`src/rtl/conv1_seq.sv`:
```
// conv1_seq: steps one shared conv1 channel-group datapath through all output channels.
// Define CONV1_SEQ_PERF_EN to add the stall_cnt output (WRITE cycles stalled by out_ready).
module conv1_seq #(
    parameter int bW         = 8,
    parameter int N_OCH      = 18,
    parameter int N_ICH      = 5,
    parameter int SETTLE_CYC = 2,
    parameter int ADDR_W     = 7
) (
    input  logic              clk,
    input  logic              rst_n,
    input  logic              start,
    input  logic              abort,
    output logic              busy,
    output logic              done,
    output logic              wmem_rd,
    output logic [ADDR_W-1:0] wmem_addr,
    input  logic [24:0]       wmem_rdata,
    output logic              dp_kernel_we,
    output logic [2:0]        dp_kernel_idx,
    output logic [24:0]       dp_kernel_bits,
    output logic              dp_offset_we,
    output logic [bW-1:0]     dp_offset,
    output logic              out_wr,
    output logic [4:0]        out_chan,
    input  logic              out_ready
`ifdef CONV1_SEQ_PERF_EN
    ,
    output logic [15:0]       stall_cnt
`endif
);

    localparam int ST_W = (SETTLE_CYC > 1) ? $clog2(SETTLE_CYC) : 1;
    localparam logic [2:0]      K_LAST   = 3'(N_ICH);
    localparam logic [4:0]      G_LAST   = 5'(N_OCH - 1);
    localparam logic [ST_W-1:0] SET_LAST = ST_W'(SETTLE_CYC - 1);

    typedef enum logic [2:0] {
        S_IDLE   = 3'd0,
        S_FETCH  = 3'd1,
        S_DRAIN  = 3'd2,
        S_SETTLE = 3'd3,
        S_WRITE  = 3'd4,
        S_DONE   = 3'd5
    } state_t;

    state_t            r_state;
    logic [4:0]        r_g;
    logic [2:0]        r_k;
    logic [ST_W-1:0]   r_settle;
    logic              r_busy, r_done, r_wmem_rd, r_kernel_we, r_offset_we, r_out_wr;
    logic [ADDR_W-1:0] r_wmem_addr;
    logic [2:0]        r_kernel_idx;
    logic [4:0]        r_out_chan;

    state_t            w_state_nx;
    logic [4:0]        w_g_nx;
    logic [2:0]        w_k_nx;
    logic [ST_W-1:0]   w_settle_nx;
    logic [ADDR_W-1:0] w_addr_nx;
    logic              w_kernel_ld, w_offset_ld;

    // Next-state and counter update; abort overrides every state.
    always_comb begin
        w_state_nx  = r_state;
        w_g_nx      = r_g;
        w_k_nx      = r_k;
        w_settle_nx = r_settle;
        if (abort) begin
            w_state_nx  = S_IDLE;
            w_g_nx      = 5'd0;
            w_k_nx      = 3'd0;
            w_settle_nx = {ST_W{1'b0}};
        end else begin
            case (r_state)
                S_IDLE: begin
                    w_g_nx      = 5'd0;
                    w_k_nx      = 3'd0;
                    w_settle_nx = {ST_W{1'b0}};
                    if (start) begin
                        w_state_nx = S_FETCH;
                    end else begin
                        w_state_nx = S_IDLE;
                    end
                end
                S_FETCH: begin
                    if (r_k == K_LAST) begin
                        w_state_nx = S_DRAIN;
                    end else begin
                        w_k_nx = r_k + 3'd1;
                    end
                end
                S_DRAIN: begin
                    w_state_nx  = S_SETTLE;
                    w_settle_nx = {ST_W{1'b0}};
                end
                S_SETTLE: begin
                    if (r_settle == SET_LAST) begin
                        w_state_nx = S_WRITE;
                    end else begin
                        w_settle_nx = r_settle + ST_W'(1);
                    end
                end
                S_WRITE: begin
                    if (!out_ready) begin
                        w_state_nx = S_WRITE;
                    end else if (r_g == G_LAST) begin
                        w_state_nx = S_DONE;
                    end else begin
                        w_state_nx = S_FETCH;
                        w_g_nx     = r_g + 5'd1;
                        w_k_nx     = 3'd0;
                    end
                end
                S_DONE: begin
                    w_state_nx  = S_IDLE;
                    w_g_nx      = 5'd0;
                    w_k_nx      = 3'd0;
                    w_settle_nx = {ST_W{1'b0}};
                end
                default: begin
                    w_state_nx = S_IDLE;
                end
            endcase
        end
    end

    // Read address for the coming FETCH cycle and the load that follows the current read.
    always_comb begin
        w_addr_nx   = {ADDR_W{1'b0}};
        w_kernel_ld = 1'b0;
        w_offset_ld = 1'b0;
        if (w_state_nx == S_FETCH) begin
            if (w_k_nx < K_LAST) begin
                w_addr_nx = ADDR_W'(32'(w_g_nx) * N_ICH + 32'(w_k_nx));
            end else begin
                w_addr_nx = ADDR_W'(N_OCH * N_ICH + 32'(w_g_nx));
            end
        end else begin
            w_addr_nx = {ADDR_W{1'b0}};
        end
        if (!abort && r_state == S_FETCH) begin
            w_kernel_ld = (r_k < K_LAST);
            w_offset_ld = (r_k == K_LAST);
        end else begin
            w_kernel_ld = 1'b0;
            w_offset_ld = 1'b0;
        end
    end

    // State, counters and registered outputs, all decoded from the next state.
    always_ff @(posedge clk or negedge rst_n) begin
        if (!rst_n) begin
            r_state      <= S_IDLE;
            r_g          <= 5'd0;
            r_k          <= 3'd0;
            r_settle     <= {ST_W{1'b0}};
            r_busy       <= 1'b0;
            r_done       <= 1'b0;
            r_wmem_rd    <= 1'b0;
            r_wmem_addr  <= {ADDR_W{1'b0}};
            r_kernel_we  <= 1'b0;
            r_kernel_idx <= 3'd0;
            r_offset_we  <= 1'b0;
            r_out_wr     <= 1'b0;
            r_out_chan   <= 5'd0;
        end else begin
            r_state      <= w_state_nx;
            r_g          <= w_g_nx;
            r_k          <= w_k_nx;
            r_settle     <= w_settle_nx;
            r_busy       <= (w_state_nx != S_IDLE) && (w_state_nx != S_DONE);
            r_done       <= (w_state_nx == S_DONE);
            r_wmem_rd    <= (w_state_nx == S_FETCH);
            r_wmem_addr  <= w_addr_nx;
            r_kernel_we  <= w_kernel_ld;
            r_kernel_idx <= w_kernel_ld ? r_k : 3'd0;
            r_offset_we  <= w_offset_ld;
            r_out_wr     <= (w_state_nx == S_WRITE);
            r_out_chan   <= (w_state_nx == S_WRITE) ? w_g_nx : 5'd0;
        end
    end

    // Load data comes straight from memory in the cycle after the read, gated by the strobe.
    assign dp_kernel_bits = r_kernel_we ? wmem_rdata : 25'd0;
    assign dp_offset      = r_offset_we ? wmem_rdata[bW-1:0] : {bW{1'b0}};
    assign busy           = r_busy;
    assign done           = r_done;
    assign wmem_rd        = r_wmem_rd;
    assign wmem_addr      = r_wmem_addr;
    assign dp_kernel_we   = r_kernel_we;
    assign dp_kernel_idx  = r_kernel_idx;
    assign dp_offset_we   = r_offset_we;
    assign out_wr         = r_out_wr;
    assign out_chan       = r_out_chan;

`ifdef CONV1_SEQ_PERF_EN
    logic [15:0] r_stall_cnt;

    // Saturating count of stalled WRITE cycles, cleared when a new pass is accepted.
    always_ff @(posedge clk or negedge rst_n) begin
        if (!rst_n) begin
            r_stall_cnt <= 16'd0;
        end else if (r_state == S_IDLE && start && !abort) begin
            r_stall_cnt <= 16'd0;
        end else if (r_state == S_WRITE && !out_ready && r_stall_cnt != 16'hFFFF) begin
            r_stall_cnt <= r_stall_cnt + 16'd1;
        end else begin
            r_stall_cnt <= r_stall_cnt;
        end
    end

    assign stall_cnt = r_stall_cnt;
`endif

endmodule

```
`config.mk`:
```
export PLATFORM = ihp-sg13g2
export DESIGN_NAME = conv1_seq
export DESIGN_NICKNAME = d
export VERILOG_FILES = /design/src/rtl/conv1_seq.sv
export SDC_FILE = /design/constraint.sdc
export NUM_CORES = 1
export LEC_CHECK = 0
export BUFFER_PORTS_ARGS = -buffer_cell sg13g2_buf_4
export CORE_ASPECT_RATIO = 1.25
export CORE_MARGIN = 20
export CORE_UTILIZATION = 31
export CTS_CLUSTER_SIZE = 6
export DETAILED_ROUTE_END_ITERATION = 8
export GPL_TIMING_DRIVEN = 0
export PLACE_DENSITY = 0.51
export SKIP_CTS_REPAIR_TIMING = 1
export SLEW_MARGIN = 10
export SYNTH_ARGS = -nofsm -noshare
export SYNTH_HDL_FRONTEND = slang
export SYNTH_SLANG_ARGS = --single-unit
```
`constraint.sdc`:
```
create_clock -name clk -period 2.31 [get_ports clk]
set_input_delay 0.1155 -clock clk [delete_from_list [all_inputs] [get_ports clk]]
set_output_delay 0.1155 -clock clk [all_outputs]
set_load 0.1 [all_outputs]
```
==> metrics.csv, run 1 <==
metric,value,unit
"flops & latches, synth",33,
critical path peak fanout,8,
IO Pins,84,
"setup slack, reg-to-reg",0.15,ns
Routed WL per cell,27.75,um
CTS max path bufs,2,
routed vias,2453,
Post-DP Area,0.005420,mm^2
Slew headroom,0.7946,
"CTS clk-pin slew, worst paths",0.05,ns
Pwr Total,1.264,mW
Sink Count,33,
Required @ worst endpoint,2.37,ns
Iteration-0 DRC Markers,113,
die area,0.02405,mm^2
Unique masters post-synth,35,
unrepaired setup endpoints after global routing,false,
"area leader, netlist",dfrbpq_1,
port bufs,83,
# diodes,0,
Area Growth Syn to Fin,38.00,%
share of cells above drive strength 1,0.2703,
post-synthesis cell area,0.004091,mm^2
R2R Path Start,r_state[0],
DRT Wirelength,11.60,mm
Initial Util,0.3208,
VDD IR max,1.672,mV
Fmax,0.4635,GHz
total global routing track utilization,0.06536,
CTS buffer count,9,
outcome,finished clean,
row cnt,33,
endpoints failing hold,0,
Mapped Cells,295,
Final Setup Violations,0,
Final Wtd Congestion,0.4765,
Floorplan Core Area,0.01275,mm^2
pins over their fanout limit,0,
Final Skew,0.007974,ns
initial antenna violation count,0,
Synth area leaders,"dfrbpq_1 (40%), and2_1 (9.1%), nor2_1 (7.1%)",
Crit. Startpoint,r_state[0],
drt via density,5.868,
Critical Path Start Type,register,
RR Endpoint,wmem_addr[5],
Worst Path Arrival,2.22,ns
1st-pass router iterations,4,
Synth top area share,0.3951,
DP HPWL,9.597,mm
first-pass GRT wire length,17.11,mm
vias in the first global route,2325,
Worst-Skew Late Latency,0.23,ns
Tcrit/Tclk final,0.9341,
Final Max Tran Viols,0,
Synthesis Warnings,1,
CTS tree,done,
Mapped Nets,325,
power per cell area,223.9,mW/mm^2
total of max-cap violations,0,
Syn Area/Cell,13.87,um^2
largest net degree at the start of global routing,9,
fin worst setup slack,0.1523,ns
root buf cell,buf_4,
Congestion Overflow GR,0,
Finished Cell Area,0.005646,mm^2
main flop type after synthesis,dfrbpq_1,
hold slack,0.2496,ns
sequential-to-total area share from yosys stat,0.3951,
hold crit path type,input port to async pin,
path depth of the worst reg2reg path,14,
most frequent cells in the layout,"buf_4 (94), and2_1 (41), nor2_1 (40)",
worst-margin pin slew,0.5151,ns
fin nets,443,
DRC errors left,0,
dpl ws,-0.1038,ns
width of the die,142.8,um
Tmin final,2.158,ns
crit end category,register,
Crit Path Category,register to register,
H-tree Lvls,3,
leak pwr,473.1,nW
Antenna Nets Post-Route,0,
Tapcells,0,
Die Y,168.4,um
"commonest non-fill, non-tap cell in the layout",buf_4,
## cell type report
cell class                      count  area [um^2]
Sequential cell                    33         1617
Inverter                           18        97.98
Clock inverter                      7        38.10
Clock buffer                        9        130.6
Multi-Input combinational cell    233         2261
Timing Repair Buffer              107         1384
Fill cell                         827         7107
Buffer                             11        117.9
## worst max-delay path, cell delays in order, from the launching register on
cell      delay [ns]
dfrbpq_1        0.19
buf_1           0.17
nand2b_1        0.11
buf_4           0.10
buf_2           0.12
nor2_1          0.05
a221oi_1        0.20
buf_2           0.16
buf_2           0.13
nor3_1          0.07
o21ai_1         0.11
o21ai_1         0.13
and3_1          0.12
or3_1           0.14
a221oi_1        0.18
## state kept, by name, summed over array words and instances, names as in the netlist
name / flops
wmem_rd: 1
r_k: 3
r_settle: 1
dp_offset_we: 1
dp_kernel_we: 1
busy: 1
dp_kernel_idx: 3
out_wr: 1
done: 1
out_chan: 5
wmem_addr: 7
r_g: 5
r_state: 3
## through the flow
step / TNS, ns / util / instances
finish: 0 / 0.4427 / 418
global route: 0 / 0.4427 / 418
CTS: -0.2086 / 0.4382 / 411
detailed placement: -0.1645 / 0.4250 / 395
global placement: 0 / 0.4153 / 378
floorplan: 0 / - / 295
## synth_stat cells (3+ instances only)
cell	number
a21o_1	5
nand2_1	16
mux2_1	3
and2_1	41
xnor2_1	6
or4_1	3
nand3_1	12
inv_1	18
dfrbpq_1	33
a21oi_1	28
o21ai_1	20
nand2b_1	9
nor2_1	40
a221oi_1	6
nor4_1	7
buf_2	3
nor3_1	8
or2_1	4
a21oi_2	3
nor4_2	3
buf_1	5
nor2b_1	4
## layer usage
| layer | vias to the layer above | routed length [um] | global-route usage |
|---|---|---|---|
| Metal3 | 36 | 5140 | 0.09541 |
| Metal5 | - | 0 | 0 |
| Metal4 | 0 | 196 | 0 |
| Metal2 | 1143 | 6262 | 0.1743 |
| Metal1 | 1274 | - | - |
## power by group
part           total, mW  switching [mW]  internal, mW
sequential         0.782         0.00267         0.779
combinational      0.185           0.121        0.0631
clock              0.298           0.146         0.152
total               1.26           0.270         0.994
## how the worst max path moves through the flow
stage	to	slack [ns]	cells past startpoint
3_5_place_dp	wmem_addr[5]	-0.10	14
3_3_place_gp	wmem_addr[5]	0.28	11
4_1_cts	wmem_addr[5]	-0.13	14
2_1_floorplan	wmem_addr[6]	0.67	11
5_1_grt	wmem_addr[5]	0.005	12
6_report	wmem_addr[5]	0.15	14
## logic make-up after synthesis
family          share of synthesized area
compound gates                     0.1592
xor+xnor                          0.02483
buf+inv                           0.05233
flops                              0.3951
mux                               0.01330
simple gates                       0.3552
Power figures use the tool's default switching activity.
==> run 2: changes to the inputs <==
Settings changed: CAP_MARGIN set to 20, RECOVER_POWER set to 100.
==> metrics.csv, run 2 (same netlist as run 1, synthesis figures left out) <==
metric,value,unit,change
outcome,finished clean,,
# diodes,0,,unchanged
routed vias,2445,,-0.33%
endpoints failing hold,0,,unchanged
CTS buffer count,9,,unchanged
Area Growth Syn to Fin,28.03,%,
R2R Path Start,r_state[0],,
Iteration-0 DRC Markers,108,,-4.4%
Final Wtd Congestion,0.4765,,unchanged
RR Endpoint,wmem_addr[5],,
total of max-cap violations,0,,unchanged
Antenna Nets Post-Route,0,,unchanged
unrepaired setup endpoints after global routing,false,,
share of cells above drive strength 1,0.1292,,-0.1411
leak pwr,483.5,nW,+2.2%
Crit Path Category,register to register,,
Initial Util,0.3208,,unchanged
port bufs,83,,unchanged
DP HPWL,9.597,mm,unchanged
initial antenna violation count,0,,unchanged
H-tree Lvls,3,,unchanged
CTS tree,done,,
max reg flops,7,,unchanged
Worst-Skew Late Latency,0.23,ns,about the same
WHS Endpoint,wmem_addr[1],,
total global routing track utilization,0.06536,,unchanged
IO Pins,84,,unchanged
fill count,861,,+4.1%
Pwr Total,1.246,mW,-1.4%
1st-pass router iterations,4,,unchanged
Tapcells,0,,unchanged
drt via density,5.849,,-0.33%
Finished Cell Area,0.005238,mm^2,-7.2%
crit-path cells,"buf_1, nand2b_1, buf_4, buf_2, nor2_1, a221oi_1, buf_2, buf_2, nor3_1, o21ai_1, o21ai_1, and3_1, or3_1, a221oi_1",,
hold slack,0.2524,ns,+0.002771 ns
Tmin final,2.154,ns,-0.003870 ns
Congestion Overflow GR,0,,unchanged
Routed WL per cell,27.63,um,-0.42%
VDD IR max,1.800,mV,+7.7%
Sequential Area,0.001617,mm^2,unchanged
# placed instances,395,,unchanged
Tcrit/Tclk final,0.9324,,-0.001675
final cell count without fillers,418,,unchanged
Slew headroom,0.7945,,about the same
largest net degree at the start of global routing,9,,unchanged
worst-margin pin slew,0.5152,ns,+0.0001488 ns
Multi-input gate area,0.002255,mm^2,-0.24%
path depth of the worst reg2reg path,14,,unchanged
Fmax,0.4643,GHz,+0.18%
Floorplan Core Area,0.01275,mm^2,unchanged
pins over their fanout limit,0,,unchanged
WHS Path Cells,5,,
most frequent cells in the layout,"buf_1 (82), and2_1 (41), nor2_1 (40)",,
Sink Count,33,,unchanged
Required @ worst endpoint,2.37,ns,about the same
CTS max path bufs,2,,unchanged
dpl ws,-0.1038,ns,unchanged
DRC errors left,0,,unchanged
fin util,0.4107,,-0.03201
critical path peak fanout,8,,unchanged
Die Y,168.4,um,unchanged
hold crit path type,input port to register,,
Critical Path Start Type,register,,
fin nets,443,,unchanged
die area,0.02405,mm^2,unchanged
first-pass GRT wire length,17.11,mm,unchanged
TNS Setup,0,ns,unchanged
DRT Wirelength,11.55,mm,-0.42%
row cnt,33,,unchanged
"CTS clk-pin slew, worst paths",0.04,ns,about the same
Final Skew,0.008066,ns,+0.00009220 ns
CP max-delay cell,a221oi_1,,
power per cell area,237.9,mW/mm^2,+6.3%
"setup slack, reg-to-reg",0.16,ns,about the same
hold path startpoint,abort,,
largest stage delay on the critical path,0.20,ns,about the same
crit end category,register,,
most frequent CP cell,buf_2,,
fin worst setup slack,0.1561,ns,+0.003870 ns
Worst Path Arrival,2.21,ns,about the same
Final Setup Violations,0,,unchanged
Post-DP Area,0.005420,mm^2,unchanged
Final Max Tran Viols,0,,unchanged
"commonest non-fill, non-tap cell in the layout",buf_1,,
root buf cell,buf_4,,
vias in the first global route,2325,,unchanged
width of the die,142.8,um,unchanged
run 2: final cells by class:
cell class | count | area share
clock buffers | 9 | 0.02494
multi-input cells | 233 | 0.4306
clock inverters | 7 | 0.007274
flip-flops and latches | 33 | 0.3086
repair buffers | 107 | 0.1881
inverters | 18 | 0.01870
plain buffers | 11 | 0.02182
run 2: worst max-delay path by stage:
stage / from / to / slack [ns]
6_report: r_state[0] / wmem_addr[5] / 0.16
5_1_grt: r_state[0] / wmem_addr[5] / 0.01
4_1_cts: r_state[0] / wmem_addr[5] / -0.13
3_5_place_dp: r_state[0] / wmem_addr[5] / -0.10
3_3_place_gp: r_state[0] / wmem_addr[5] / 0.28
2_1_floorplan: r_state[0] / wmem_addr[6] / 0.67
run 2: power breakdown:
group / internal (mW) / switching (mW)
sequential: 0.779 / 0.00234
combinational: 0.0488 / 0.120
clock: 0.152 / 0.144
run 2: metal layers:
metal   global-route usage  routed length (um)  share of wire  up-vias
Metal1                   -                   -              -     1276
Metal2              0.1743                6231           0.54     1130
Metal3             0.09541                5123           0.44       37
Metal4                   0                 194          0.017        2
Metal5                   0                   1       0.000087        -
run 2: critical path, delay by kind of cell, from the launching register on:
kind                   cells  cell delay [ns]
AO/OA/AOI/OAI              4             0.62
buffers and inverters      5             0.68
flip-flops                 1             0.19
AND/OR/NAND/NOR            5             0.50
==> run 3: changes to the inputs <==
Settings changed: PLACE_DENSITY 0.51 to not set.
==> metrics.csv, run 3 (same netlist as run 1, synthesis figures left out) <==
metric,value,unit,change
outcome,finished clean,,
IO Pins,84,,unchanged
Routed WL per cell,27.11,um,-1.9%
Area Growth Syn to Fin,27.63,%,
Final Setup Violations,0,,unchanged
"commonest non-fill, non-tap cell in the layout",buf_1,,
drt via density,6.022,,+2.9%
width of the die,142.8,um,unchanged
die area,0.02405,mm^2,unchanged
routed vias,2499,,+2.2%
max reg flops,7,,unchanged
DRT Wirelength,11.25,mm,-2.6%
TNS Setup,0,ns,unchanged
Crit Path Category,register to register,,
port bufs,83,,unchanged
row cnt,33,,unchanged
first-pass GRT wire length,16.55,mm,-3.3%
VDD IR max,4.294,mV,+140%
Worst Path Arrival,2.22,ns,about the same
unrepaired setup endpoints after global routing,false,,
DRC errors left,0,,unchanged
Tmin final,2.168,ns,+0.01440 ns
Die Y,168.4,um,unchanged
hold crit path type,input port to register,,
path depth of the worst reg2reg path,12,,-2
Final Wtd Congestion,0.4794,,+0.61%
1st-pass router iterations,4,,unchanged
Iteration-0 DRC Markers,196,,+81%
Fmax,0.4612,GHz,-0.66%
RR Endpoint,wmem_addr[5],,
Initial Util,0.3208,,unchanged
Congestion Overflow GR,0,,unchanged
initial antenna violation count,0,,unchanged
total global routing track utilization,0.06254,,-0.002825
# placed instances,395,,unchanged
pins over their fanout limit,0,,unchanged
hold path startpoint,abort,,
Final Max Tran Viols,0,,unchanged
Final Skew,0.008992,ns,+0.0009262 ns
WHS Endpoint,wmem_addr[1],,
worst-margin pin slew,0.5320,ns,+0.01674 ns
critical path peak fanout,8,,unchanged
final cell count without fillers,415,,-0.72%
fill count,860,,-0.12%
CTS max path bufs,2,,unchanged
endpoints failing hold,0,,unchanged
DP HPWL,9.287,mm,-3.2%
"CTS clk-pin slew, worst paths",0.05,ns,about the same
CTS tree,done,,
"setup slack, reg-to-reg",0.14,ns,about the same
Tapcells,0,,unchanged
most frequent cells in the layout,"buf_1 (78), and2_1 (41), nor2_1 (39)",,
Critical Path Start Type,register,,
fin nets,440,,-0.68%
share of cells above drive strength 1,0.1349,,+0.005753
vias in the first global route,2242,,-3.6%
# diodes,0,,unchanged
total of max-cap violations,0,,unchanged
crit end category,register,,
leak pwr,483.7,nW,about the same
Slew headroom,0.7878,,-0.006676
Floorplan Core Area,0.01275,mm^2,unchanged
Worst-Skew Late Latency,0.23,ns,about the same
Required @ worst endpoint,2.36,ns,about the same
root buf cell,buf_4,,
H-tree Lvls,3,,unchanged
Antenna Nets Post-Route,0,,unchanged
power per cell area,238.9,mW/mm^2,+0.41%
CTS buffer count,9,,unchanged
largest net degree at the start of global routing,9,,unchanged
R2R Path Start,r_state[0],,
Tcrit/Tclk final,0.9386,,+0.006235
WHS Path Cells,5,,unchanged
Sink Count,33,,unchanged
==> run 3: cell count changes in the layout (fill, tap and decap cells not counted), sizes merged <==
cell  previous run  this run
buf            126       123
==> run 3: final cells by class <==
cell class / count / area [um^2] / area share
clock inverter: 7 / 38.10 / 0.007297
timing repair buffer: 104 / 965.3 / 0.1849
multi-input combinational: 233 / 2259 / 0.4326
inverter: 18 / 97.98 / 0.01876
sequential: 33 / 1617 / 0.3096
clock buffer: 9 / 130.6 / 0.02502
buffer: 11 / 114.3 / 0.02189
==> run 3: critical path: stages (launching register included) <==
cell	delay, ns
dfrbpq_1	0.18
buf_1	0.14
nand2b_1	0.11
buf_4	0.09
buf_2	0.12
nor4_2	0.24
o21ai_1	0.21
a21oi_2	0.13
nor2_1	0.10
o21ai_1	0.21
a21oi_1	0.11
or3_1	0.14
a221oi_1	0.19
==> run 3: metrics by stage <==
stage	worst slack, ns	util	hold slack, ns	area [um^2]	power, mW
6_report	0.1417	0.4094	0.2608	5222	1.247
2_1_floorplan	0.6688	-	0.2125	4091	0.8978
5_1_grt	0.007269	0.4094	0.2653	5222	1.290
3_3_place_gp	0.3139	0.4153	0.3093	5296	0.9681
4_1_cts	-0.1110	0.4382	0.2522	5588	1.271
3_5_place_dp	-0.07724	0.4250	0.3178	5420	0.9749
==> run 3: how the worst max path moves through the flow <==
stage	endpoint	startpoint	slack, ns	cells past startpoint
after CTS	wmem_addr[5]	r_state[0]	-0.11	14
after global routing	wmem_addr[1]	r_k[2]	0.007	10
after global placement	wmem_addr[1]	r_state[2]	0.31	9
final	wmem_addr[5]	r_state[0]	0.14	12
after detailed placement	wmem_addr[5]	r_state[0]	-0.08	14
after floorplan	wmem_addr[6]	r_state[0]	0.67	11
==> run 3: per-layer routing <==
| layer | wire length [um] | part of all wire | GRT usage | up-vias |
|---|---|---|---|---|
| Metal1 | - | - | - | 1274 |
| Metal2 | 6005 | 0.53 | 0.1728 | 1134 |
| Metal3 | 4795 | 0.43 | 0.08656 | 91 |
| Metal4 | 450 | 0.040 | 0 | 0 |
| Metal5 | 0 | 0 | 0 | - |
==> run 3: report_power, final <==
group / switching (mW) / internal [mW]
combinational: 0.120 / 0.0489
sequential: 0.00221 / 0.779
clock: 0.145 / 0.152
